$ cat config.mk
export PLATFORM = asap7
export DESIGN_NAME = e203_exu_oitf_ooo
export DESIGN_NICKNAME = d
export VERILOG_FILES = /design/src/rtl/e203_exu_oitf_ooo.sv
export SDC_FILE = /design/constraint.sdc
export NUM_CORES = 1
export LEC_CHECK = 0
export ABC_AREA = 1
export BUFFER_PORTS_ARGS = -buffer_cell BUFx4_ASAP7_75t_R
export CAP_MARGIN = 30
export CORE_MARGIN = 1
export CORE_UTILIZATION = 55
export CORNER = TC
export CTS_BUF_LIST = BUFx16f_ASAP7_75t_R
export DETAILED_ROUTE_END_ITERATION = 10
export HOLD_SLACK_MARGIN = 10.0
export PLACE_DENSITY = 0.74
export SETUP_SLACK_MARGIN = 30.0
export SLEW_MARGIN = 10
export SYNTH_ARGS = -nofsm -noshare
export SYNTH_HDL_FRONTEND = slang
export SYNTH_SLANG_ARGS = --single-unit
export TNS_END_PERCENT = 100
$ cat constraint.sdc
# times in ps, capacitances in fF
create_clock -name clk -period 420 [get_ports clk]
set_input_delay 42 -clock clk [delete_from_list [all_inputs] [get_ports clk]]
set_output_delay 42 -clock clk [all_outputs]
set_load 0.5 [all_outputs]
$ cat src/rtl/e203_exu_oitf_ooo.sv
`default_nettype none
// ============================================================================
// Module   : e203_exu_oitf_ooo
// Brief    : Outstanding instruction track FIFO with out-of-order completion
//            marking by ITAG and an in-order valid/ready retire handshake.
//            Optional flush port enabled by macro E203_OITF_FLUSH_EN.
// Revision : 1.0 - initial release
// ============================================================================
module e203_exu_oitf_ooo #(
   parameter int DEPTH   = 4,
   parameter int ITAG_W  = 2,
   parameter int RFIDX_W = 5,
   parameter int PC_W    = 32,
   parameter int CNT_W   = 3
) (
   input  logic               clk,
   input  logic               rst_n,
`ifdef E203_OITF_FLUSH_EN
   input  logic               flush_req,
`endif
   input  logic               dis_ena,
   output logic               dis_ready,
   output logic [ITAG_W-1:0]  dis_ptr,
   input  logic               disp_i_rs1en,
   input  logic               disp_i_rs2en,
   input  logic               disp_i_rs3en,
   input  logic               disp_i_rdwen,
   input  logic               disp_i_rs1fpu,
   input  logic               disp_i_rs2fpu,
   input  logic               disp_i_rs3fpu,
   input  logic               disp_i_rdfpu,
   input  logic [RFIDX_W-1:0] disp_i_rs1idx,
   input  logic [RFIDX_W-1:0] disp_i_rs2idx,
   input  logic [RFIDX_W-1:0] disp_i_rs3idx,
   input  logic [RFIDX_W-1:0] disp_i_rdidx,
   input  logic [PC_W-1:0]    disp_i_pc,
   input  logic               cmt_ena,
   input  logic [ITAG_W-1:0]  cmt_itag,
   output logic               ret_valid,
   input  logic               ret_ready,
   output logic [ITAG_W-1:0]  ret_ptr,
   output logic [RFIDX_W-1:0] ret_rdidx,
   output logic               ret_rdwen,
   output logic               ret_rdfpu,
   output logic [PC_W-1:0]    ret_pc,
   output logic               oitfrd_match_disprs1,
   output logic               oitfrd_match_disprs2,
   output logic               oitfrd_match_disprs3,
   output logic               oitfrd_match_disprd,
   output logic               oitf_empty,
   output logic               oitf_full,
   output logic [CNT_W-1:0]   oitf_cnt
);

   localparam logic [ITAG_W-1:0] c_LAST = ITAG_W'(DEPTH - 1);

   logic [ITAG_W-1:0]  alc_ptr_q, alc_ptr_d, ret_ptr_q, ret_ptr_d;
   logic               alc_flg_q, alc_flg_d, ret_flg_q, ret_flg_d;
   logic [CNT_W-1:0]   cnt_q, cnt_d;
   logic [DEPTH-1:0]   vld_q, vld_d, done_q, done_d;
   logic [RFIDX_W-1:0] rdidx_q [DEPTH];
   logic               rdwen_q [DEPTH];
   logic               rdfpu_q [DEPTH];
   logic [PC_W-1:0]    pc_q    [DEPTH];
   logic               w_alc, w_fire, w_head_vld, w_head_done;

   assign oitf_full  = (alc_ptr_q == ret_ptr_q) & (alc_flg_q != ret_flg_q);
   assign oitf_empty = (alc_ptr_q == ret_ptr_q) & (alc_flg_q == ret_flg_q);
   assign dis_ready  = ~oitf_full;
   assign dis_ptr    = alc_ptr_q;
   assign ret_ptr    = ret_ptr_q;
   assign oitf_cnt   = cnt_q;
   // Allocation depends only on registered fullness, never on same-cycle retire
   assign w_alc      = dis_ena & ~oitf_full;
   assign ret_valid  = w_head_vld & w_head_done;
   assign w_fire     = ret_valid & ret_ready;

   // Head-entry read mux driven by the retire pointer
   always_comb begin
      w_head_vld  = 1'b0;
      w_head_done = 1'b0;
      ret_rdidx   = '0;
      ret_rdwen   = 1'b0;
      ret_rdfpu   = 1'b0;
      ret_pc      = '0;
      for (int i = 0; i < DEPTH; i++) begin
         if (ret_ptr_q == ITAG_W'(i)) begin
            w_head_vld  = vld_q[i];
            w_head_done = done_q[i];
            ret_rdidx   = rdidx_q[i];
            ret_rdwen   = rdwen_q[i];
            ret_rdfpu   = rdfpu_q[i];
            ret_pc      = pc_q[i];
         end
      end
   end

   // Hazard match: any valid entry writing the same register in the same file
   always_comb begin
      oitfrd_match_disprs1 = 1'b0;
      oitfrd_match_disprs2 = 1'b0;
      oitfrd_match_disprs3 = 1'b0;
      oitfrd_match_disprd  = 1'b0;
      for (int i = 0; i < DEPTH; i++) begin
         if (vld_q[i] & rdwen_q[i]) begin
            oitfrd_match_disprs1 |= disp_i_rs1en & (rdfpu_q[i] == disp_i_rs1fpu) & (rdidx_q[i] == disp_i_rs1idx);
            oitfrd_match_disprs2 |= disp_i_rs2en & (rdfpu_q[i] == disp_i_rs2fpu) & (rdidx_q[i] == disp_i_rs2idx);
            oitfrd_match_disprs3 |= disp_i_rs3en & (rdfpu_q[i] == disp_i_rs3fpu) & (rdidx_q[i] == disp_i_rs3idx);
            oitfrd_match_disprd  |= disp_i_rdwen & (rdfpu_q[i] == disp_i_rdfpu)  & (rdidx_q[i] == disp_i_rdidx);
         end
      end
   end

   // Next-state for entry flags, pointers and occupancy counter
   always_comb begin
      vld_d     = vld_q;
      done_d    = done_q;
      alc_ptr_d = alc_ptr_q;
      alc_flg_d = alc_flg_q;
      ret_ptr_d = ret_ptr_q;
      ret_flg_d = ret_flg_q;
      cnt_d     = cnt_q;
      for (int i = 0; i < DEPTH; i++) begin
         // Out-of-range tags never equal any entry index, so they fall out here
         if (cmt_ena && (cmt_itag == ITAG_W'(i)) && vld_q[i] && !done_q[i]) begin
            done_d[i] = 1'b1;
         end
         if (w_fire && (ret_ptr_q == ITAG_W'(i))) begin
            vld_d[i]  = 1'b0;
            done_d[i] = 1'b0;
         end
         if (w_alc && (alc_ptr_q == ITAG_W'(i))) begin
            vld_d[i]  = 1'b1;
            done_d[i] = 1'b0;
         end
      end
      if (w_alc) begin
         if (alc_ptr_q == c_LAST) begin
            alc_ptr_d = '0;
            alc_flg_d = ~alc_flg_q;
         end else begin
            alc_ptr_d = alc_ptr_q + ITAG_W'(1);
         end
      end
      if (w_fire) begin
         if (ret_ptr_q == c_LAST) begin
            ret_ptr_d = '0;
            ret_flg_d = ~ret_flg_q;
         end else begin
            ret_ptr_d = ret_ptr_q + ITAG_W'(1);
         end
      end
      if (w_alc && !w_fire) begin
         cnt_d = cnt_q + CNT_W'(1);
      end else if (!w_alc && w_fire) begin
         cnt_d = cnt_q - CNT_W'(1);
      end
`ifdef E203_OITF_FLUSH_EN
      // Flush overrides every other event in the same cycle
      if (flush_req) begin
         vld_d     = '0;
         done_d    = '0;
         alc_ptr_d = '0;
         alc_flg_d = 1'b0;
         ret_ptr_d = '0;
         ret_flg_d = 1'b0;
         cnt_d     = '0;
      end
`endif
   end

   // Control state registers
   always_ff @(posedge clk or negedge rst_n) begin
      if (!rst_n) begin
         vld_q     <= '0;
         done_q    <= '0;
         alc_ptr_q <= '0;
         alc_flg_q <= 1'b0;
         ret_ptr_q <= '0;
         ret_flg_q <= 1'b0;
         cnt_q     <= '0;
      end else begin
         vld_q     <= vld_d;
         done_q    <= done_d;
         alc_ptr_q <= alc_ptr_d;
         alc_flg_q <= alc_flg_d;
         ret_ptr_q <= ret_ptr_d;
         ret_flg_q <= ret_flg_d;
         cnt_q     <= cnt_d;
      end
   end

   // Payload capture on allocation; no reset since it is qualified by vld
   always_ff @(posedge clk) begin
      for (int i = 0; i < DEPTH; i++) begin
         if (w_alc && (alc_ptr_q == ITAG_W'(i))) begin
            rdidx_q[i] <= disp_i_rdidx;
            rdwen_q[i] <= disp_i_rdwen;
            rdfpu_q[i] <= disp_i_rdfpu;
            pc_q[i]    <= disp_i_pc;
         end
      end
   end

endmodule
`default_nettype wire

==> impl_results.rst, run 1 <==
.. list-table::
   :header-rows: 1

   * - Metric
     - Value
   * - Number of sinks handled by clock tree synthesis
     - 173
   * - Count of pins on the block boundary
     - roughly 120
   * - Endpoint required time on the critical path
     - 464 ps
   * - Final number of max-transition violations
     - 0
   * - Global-route wire length before repair
     - 4529 microns
   * - Run status
     - complete, no violations
   * - Total congestion overflow
     - 0
   * - Max-cap violations
     - 0
   * - GR Util All Layers
     - 0.1083
   * - Total stage count of the critical path
     - 13
   * - Wirelength per Cell
     - 2.062 microns
   * - Total core area
     - ~250 sq um
   * - Number of clock buffers inserted by TritonCTS
     - 17
   * - Power density cells
     - 20140 nW/um^2
   * - Commonest non-fill, non-tap cells in the layout
     - INVx1_ASAP7_75t_R (233), NOR2x1_ASAP7_75t_R (198), AO21x1_ASAP7_75t_R (193)
   * - Die area
     - 323.7 sq um
   * - # rows
     - 58
   * - Area of the mapped netlist
     - 140.7 sq um
   * - Slowest stage delay, CP
     - 66 ps
   * - Most used cell along the critical path
     - NOR2x1_ASAP7_75t_R
   * - Crit Reg-Reg Endpoint
     - oitf_cnt[2]
   * - Worst reg-to-reg path cell count
     - 13
   * - Worst reg2reg startpoint
     - ret_ptr[1]
   * - Tcrit/Tclk final
     - 0.9130
   * - Most used flip-flop cell after synthesis
     - DFFHQNx1_ASAP7_75t_R
   * - CTS max path bufs
     - 2
   * - Antenna diodes
     - 0
   * - Worst Setup SP
     - ret_ptr[1]
   * - Hold Path Origin
     - cmt_itag[1]
   * - DRC violations left
     - 0
   * - DR iter-0 viols
     - 220
   * - Minimum clock period
     - ~380 ps
   * - Top delay family on crit path
     - simple AND/OR/NAND/NOR gates
   * - Mean instance size in the synthesized netlist
     - 0.1215 sq um
   * - Signal arrival time at the worst endpoint
     - 427 ps
   * - Register clock-pin slew on the reported worst setup and hold paths
     - ~15 ps
   * - Largest net degree at the start of global routing
     - 81
   * - Clock Skew
     - 7.167 ps
   * - M3 Wirelength
     - 1431 microns
   * - LEAKAGE
     - around 0.13 uW
   * - H-tree depth reported by CTS
     - 4
   * - Highest achievable clock rate
     - 2.608 GHz
   * - Post-route setup slack
     - 36.52 ps
   * - Type of the worst setup path
     - reg2reg
   * - Synthesized instance count
     - 1158
   * - Share of Yosys cell area claimed by the top area cell type
     - 0.3234
   * - Sequential share of the synthesized area
     - 0.3692
   * - Final-layout fill cell count
     - roughly 1400
   * - Area leader, netlist
     - DFFHQNx1_ASAP7_75t_R
   * - Maximum net fanout on the critical path
     - 4
   * - Uppermost metal layer occupied by signal nets
     - M5
   * - Hold violation count in the final report
     - 0
   * - Number of nets in the layout
     - 1339
   * - Measured slew at the worst slew-check pin
     - 134.3 ps
   * - Placed wire-length estimate after detailed placement
     - between 1500 and 2000 microns
   * - TritonCTS clock tree
     - done
   * - Path category of the worst min-delay check
     - in2reg
   * - Number of storage elements in the synthesis netlist
     - 173
   * - Worst Setup EP
     - oitf_cnt[2]
   * - Unrepaired setup endpoints after global routing
     - yes
   * - Type of origin of the critical path
     - register
   * - Peak supply drop
     - 7.971 mV
   * - Count of final setup violators
     - 0
   * - Post-synth cell types
     - 40
   * - Ordered cell list for the critical path
     - BUFx6f -> BUFx3 -> XOR2x2 -> NOR2x1 -> AND2x2 -> NOR2x1 -> NAND2x1 -> INVx1 -> FAx1 -> INVx1 -> AOI21x1 -> NOR3x1 -> NOR2x1
   * - Post-synth ARST share
     - 0.09827
   * - Area growth from synthesis to final layout
     - 15.52%
   * - Width of the die
     - between 15 and 20 microns
   * - Count of warnings emitted by yosys
     - 1
   * - M4 layer wire length in the routed design
     - 258 microns
   * - Slowest-stage cell, CP
     - DFFASRHQNx1_ASAP7_75t_R
   * - Count of buffering cells on the critical path with inverters included
     - 4
   * - Count of input and output buffers
     - 120
   * - Total negative slack for setup checks
     - 0 ps
   * - Buffer cell driving the clock tree root
     - BUFx16f_ASAP7_75t_R
   * - Reg-to-reg setup timing slack
     - 37 ps
   * - Number of detailed-route iterations in the first pass
     - 4
   * - Worst slack after detailed placement
     - between 20 and 25 ps
   * - Setup crit end kind
     - register
   * - Top post-synthesis cells by area
     - DFFHQNx1_ASAP7_75t_R (32%), NOR2x1_ASAP7_75t_R (12%), AO21x1_ASAP7_75t_R (12%)
   * - Final routed wirelength across all metal layers
     - 2887 microns
   * - Placer's final routability congestion estimate
     - 0.5954
   * - Vias after detailed routing
     - roughly 10000
   * - Clock latency at the later pin of the worst-skew pair
     - 61 ps
   * - Antenna violation net count after detailed routing
     - 0
   * - Share of post-route cells with drive strength above 1
     - 0.2305
   * - Worst relative slew slack
     - 0.5804
   * - Total routed wire length on the M2 layer
     - ~1100 microns
   * - Average via count per standard cell
     - 7.056
   * - Most common cell after layout, fill and taps aside
     - INVx1_ASAP7_75t_R
   * - Die outline height
     - 17.99 microns
   * - Vias in the first global route
     - approximately 9100
   * - Starting utilization of the core area
     - 0.5638
==> where the power goes <==
part           internal [uW]  switching, uW  leakage, uW
clock                    360            233       0.0123
sequential               925            153       0.0388
combinational            856            745       0.0803
total                   2140           1130        0.131
==> stage by stage <==
stage	util	power, uW	std cells	hold WS [ps]	area [sq um]
floorplan	-	2309	1174	20.84	141.4
global placement	0.6088	2641	1356	51.00	151.9
detailed placement	0.6088	2650	1356	50.90	151.9
CTS	0.6476	3255	1393	16.10	161.5
global route	0.6513	3382	1400	19.25	162.5
finish	0.6513	3272	1400	20.38	162.5
==> registers in the layout, summed over array words and instances (netlist names) <==
register and flops:
rdwen_q 4, rdidx_q 20, vld_q 4, pc_q 128, ret_ptr 2, alc_flg_q 1
oitf_cnt 3, done_q 4, ret_flg_q 1, dis_ptr 2, rdfpu_q 4
==> timing repair <==
action / in CTS / in global routing
hold buffers: 2 / 0
endpoints found under the setup margin: 38 / 10
endpoints found under the hold margin: 17 / 0
pin swaps: 0 / 2
gates resized for setup: 7 / 6
setup buffers: 3 / 7
==> worst register-to-register path, delay by kind of cell (launching register included) <==
family                   cells  stage delay [ps]
AND/OR/NAND/NOR              6              128
buffers and inverters        4               90
flip-flops                   1               66
adder cells (fa/ha/maj)      1               33
XOR/XNOR                     1               26
AO/OA/AOI/OAI                1               24
==> worst min path at each step <==
stage / to / slack, ps / cells after the start
6_report: done_q[0] / 20 / 3
5_1_grt: done_q[0] / 19 / 3
4_1_cts: done_q[0] / 16 / 3
3_5_place_dp: oitf_cnt[0] / 51 / 1
3_3_place_gp: oitf_cnt[0] / 51 / 1
2_1_floorplan: alc_flg_q / 21 / 0
==> layout make-up <==
type                       count  area, sq um  share of cell area
clock buffer                  21        6.736             0.04146
clock inverter                11        2.274             0.01400
inverter                     235        10.35             0.06371
multi-input combinational    680        71.72              0.4414
sequential                   173        51.93              0.3196
tap                          116        3.383             0.02082
tie                           17       0.7436            0.004576
timing repair buffer         147        15.34             0.09440
==> synth_stat cells (15+ instances only) <==
library cell             instances
AO22x1_ASAP7_75t_R              58
AO21x1_ASAP7_75t_R             193
OR3x1_ASAP7_75t_R               16
BUFx2_ASAP7_75t_R               32
NAND2x1_ASAP7_75t_R             25
BUFx6f_ASAP7_75t_R              15
XNOR2x2_ASAP7_75t_R             33
OA22x2_ASAP7_75t_R              33
DFFASRHQNx1_ASAP7_75t_R         17
XOR2x2_ASAP7_75t_R              21
INVx1_ASAP7_75t_R              233
NOR2x1_ASAP7_75t_R             199
BUFx3_ASAP7_75t_R               17
DFFHQNx1_ASAP7_75t_R           156
==> cells by family (layout without fill, tap and decap cells) <==
kind of cell / count (synthesis) / in the layout / share of synthesized area
DFF: 173 / 173 / 0.3692
and+or+nand+nor: 287 / 287 / 0.1876
AOI/OAI and AO/OA: 337 / 337 / 0.2561
xor gates and xnor gates: 55 / 55 / 0.06282
buffers and inverters: 304 / 414 / 0.1224
other: 1 / 17 / 0.0003110
adders and majority gates: 1 / 1 / 0.001451
==> layer usage <==
metal / vias to the layer above / global-route usage
M5: 0 / 0.02373
M6: 0 / 0
M7: - / 0
M1: 3920 / -
M2: 5310 / 0.2527
M4: 88 / 0.02611
M3: 561 / 0.2239
Note: power is estimated with default switching activity, not from simulation.
==> run 2: changes to the inputs <==
--- a/config.mk
+++ b/config.mk
@@ -5,7 +5,7 @@
 export SDC_FILE = /design/constraint.sdc
 export NUM_CORES = 1
 export LEC_CHECK = 0
-export ABC_AREA = 1
+export ABC_AREA = 0
 export BUFFER_PORTS_ARGS = -buffer_cell BUFx4_ASAP7_75t_R
 export CAP_MARGIN = 30
 export CORE_MARGIN = 1
==> impl_results.rst, run 2 <==
.. list-table::
   :header-rows: 1

   * - Metric
     - Value
   * - Run status
     - complete, no violations
   * - Width of the die
     - about 18 microns
   * - Synthesized instance count
     - approximately 1100
   * - Count of input and output buffers
     - 120
   * - Area growth from synthesis to final layout
     - 14.30%
   * - Power density cells
     - 21610 nW/um^2
   * - Final-layout fill cell count
     - 1294
   * - Register Area
     - between 50 and 60 sq um
   * - Most common cell after layout, fill and taps aside
     - AO21x1_ASAP7_75t_R
   * - DRC violations left
     - 0
   * - Total negative slack for setup checks
     - 0 ps
   * - Post-synth cell types
     - 35
   * - Slowest stage delay, CP
     - 66 ps
   * - Highest achievable clock rate
     - 2.596 GHz
   * - Sequential share of the synthesized area
     - 0.3771
   * - Area leader, netlist
     - DFFHQNx1_ASAP7_75t_R
   * - Path category of the worst min-delay check
     - in2reg
   * - Final number of max-transition violations
     - 0
   * - Buffer cell driving the clock tree root
     - BUFx16f_ASAP7_75t_R
   * - Number of sinks handled by clock tree synthesis
     - 173
   * - Total core area
     - 246.9 sq um
   * - Post-synth ARST share
     - 0.09827
   * - Vias after detailed routing
     - 9217
   * - Mean instance size in the synthesized netlist
     - 0.1296 sq um
   * - Type of the worst setup path
     - reg2out
   * - Signal arrival time at the worst endpoint
     - roughly 340 ps
   * - LEAKAGE
     - 0.1302 uW
   * - Measured slew at the worst slew-check pin
     - 168.9 ps
   * - Number of nets in the layout
     - ~1200
   * - Unrepaired setup endpoints after global routing
     - no
   * - Clock latency at the later pin of the worst-skew pair
     - 60 ps
   * - Vias in the first global route
     - 8416
   * - Cell area after placement
     - 148.1 sq um
   * - Most used flip-flop cell after synthesis
     - DFFHQNx1_ASAP7_75t_R
   * - Largest reg by FF count
     - pc_q
   * - Worst relative slew slack
     - 0.4723
   * - Starting utilization of the core area
     - 0.5577
   * - Post-route setup slack
     - between 30 and 40 ps
   * - Setup crit end kind
     - output pin
   * - Most numerous cell in the Yosys netlist
     - AO21x1_ASAP7_75t_R
   * - Post-Layout Cell Count
     - 1293
   * - Count of warnings emitted by yosys
     - 1
   * - Max-cap violations
     - 0
   * - Die area
     - 317.7 sq um
   * - Die outline height
     - 17.82 microns
   * - Minimum clock period
     - 385.3 ps
   * - Number of detailed-route iterations in the first pass
     - 4
   * - Count of pins on the block boundary
     - between 100 and 150
   * - Count of buffering cells on the critical path with inverters included
     - 3
   * - Area of the multi-input gates
     - 73.82 sq um
   * - DR iter-0 viols
     - 163
   * - TritonCTS clock tree
     - done
   * - Type of origin of the critical path
     - register
   * - Antenna diodes
     - 0
   * - Total congestion overflow
     - 0
   * - Largest registers
     - pc_q x128, rdidx_q x20
   * - Count of final setup violators
     - 0
   * - Tcrit/Tclk final
     - 0.9173
   * - Number of clock buffers inserted by TritonCTS
     - 17
   * - Clock Skew
     - 6.387 ps
   * - Hold path depth
     - 2
   * - Worst slack after detailed placement
     - 65.47 ps
   * - Register clock-pin slew on the reported worst setup and hold paths
     - about 14 ps
   * - Average via count per standard cell
     - 7.128
   * - Final routed wirelength across all metal layers
     - 2594 microns
   * - Commonest non-fill, non-tap cells in the layout
     - AO21x1_ASAP7_75t_R (197), DFFHQNx1_ASAP7_75t_R (156), NOR2x1_ASAP7_75t_R (122)
   * - Top cells by count, synth
     - AO21x1_ASAP7_75t_R (197), DFFHQNx1_ASAP7_75t_R (156), NOR2x1_ASAP7_75t_R (122)
   * - # rows
     - 58
   * - Endpoint required time on the critical path
     - 378 ps
   * - Share of Yosys cell area claimed by the top area cell type
     - 0.3303
   * - Worst reg-to-reg path cell count
     - 6
   * - Maximum net fanout on the critical path
     - 55
   * - Global-route wire length before repair
     - 4156 microns
   * - Peak supply drop
     - 9.150 mV
   * - CTS max path bufs
     - 2
   * - Hold violation count in the final report
     - 0
   * - Antenna violation net count after detailed routing
     - 0
   * - Overall power after layout
     - 3403 uW
   * - Top delay family on crit path
     - buffers and inverters
   * - Area of the mapped netlist
     - 137.7 sq um
   * - Post-placement cell count
     - roughly 1200
   * - GR Util All Layers
     - 0.09931
   * - H-tree depth reported by CTS
     - 4
   * - Placed wire-length estimate after detailed placement
     - about 1700 microns
   * - Number of storage elements in the synthesis netlist
     - ~170
   * - Max FFs per register
     - 128
   * - Slowest-stage cell, CP
     - DFFASRHQNx1_ASAP7_75t_R
   * - Share of post-route cells with drive strength above 1
     - 0.3585
   * - Largest net degree at the start of global routing
     - 103
   * - Ordered cell list for the critical path
     - BUFx3 -> BUFx8 -> OA211x2 -> AO21x1 -> BUFx4
   * - Post-route cell area
     - 157.4 sq um
   * - Wirelength per Cell
     - 2.006 microns
   * - Top post-synthesis cells by area
     - DFFHQNx1_ASAP7_75t_R (33%), AO21x1_ASAP7_75t_R (13%), XOR2x2_ASAP7_75t_R (12%)
   * - Total stage count of the critical path
     - 5
   * - Placer's final routability congestion estimate
     - 0.5944
[run 2: cell types whose count changed in the layout (fill, tap and decap cells not counted), moves of 33 or more]
cell	change
AND2x2_ASAP7_75t_R	+40
AND4x1_ASAP7_75t_R	+35
AO22x1_ASAP7_75t_R	-58
INVx1_ASAP7_75t_R	-136
NAND2x1_ASAP7_75t_R	+51
NOR2x1_ASAP7_75t_R	-76
OA211x2_ASAP7_75t_R	+40
OA22x2_ASAP7_75t_R	-33
XOR2x2_ASAP7_75t_R	+78
[run 2: stage by stage]
step                      hold WS (ps)    util
after floorplan                  20.84       -
after global placement           50.81  0.5998
after detailed placement         50.76  0.5998
after CTS                        10.34  0.6374
after global routing             10.11  0.6375
final                            12.73  0.6375
[run 2: repair_timing]
item,4_1_cts,5_1_grt
setup buffers,1,0
gates resized for setup,2,2
endpoints found under the hold margin,40,0
endpoints found under the setup margin,9,27
pin swaps,0,2
hold buffers,14,0
[run 2: cells by family after synthesis]
family | count (synthesis) | synth area share
buf+inv | 181 | 0.08660
simple gates | 305 | 0.2002
flops | 173 | 0.3771
compound gates | 294 | 0.2081
xor+xnor | 108 | 0.1262
fa+ha+maj | 1 | 0.001482
other cells | 1 | 0.0003176
[run 2: cell type report]
cell class,instances,share of cell area
inverter,98,0.02742
timing repair buffer,150,0.09595
multi-input combinational,708,0.4689
sequential,173,0.3299
clock buffer,19,0.03871
clock inverter,12,0.01287
tap,116,0.02149
tie,17,0.004724
[run 2: worst paths after layout]
path	startpoint	end	slack, ps
setup reg to reg	dis_ptr[0]	pc_q[0][9]	63
hold reg to reg	pc_q[0][4]	pc_q[0][4]	65
min in group asynchronous	rst_n	oitf_cnt[0]	27
max in group asynchronous	rst_n	done_q[1]	365
setup / recovery	ret_ptr[1]	ret_rdidx[1]	35
hold / removal	disp_i_pc[16]	pc_q[1][16]	13
[run 2: layer usage]
metal | global-route usage | vias to the layer above | wire [microns]
M7 | 0 | - | 0
M6 | 0 | 0 | 0
M5 | 0.02072 | 0 | 62
M4 | 0.02542 | 83 | 222
M3 | 0.1937 | 467 | 1210
M2 | 0.2463 | 5014 | 1099
M1 | - | 3653 | -
[run 2: where the power goes]
part / total, uW / leakage (uW) / internal (uW) / switching [uW]
Sequential: 1180 / 0.0388 / 940 / 243
Combinational: 1670 / 0.0803 / 998 / 674
Clock: 547 / 0.0112 / 326 / 221
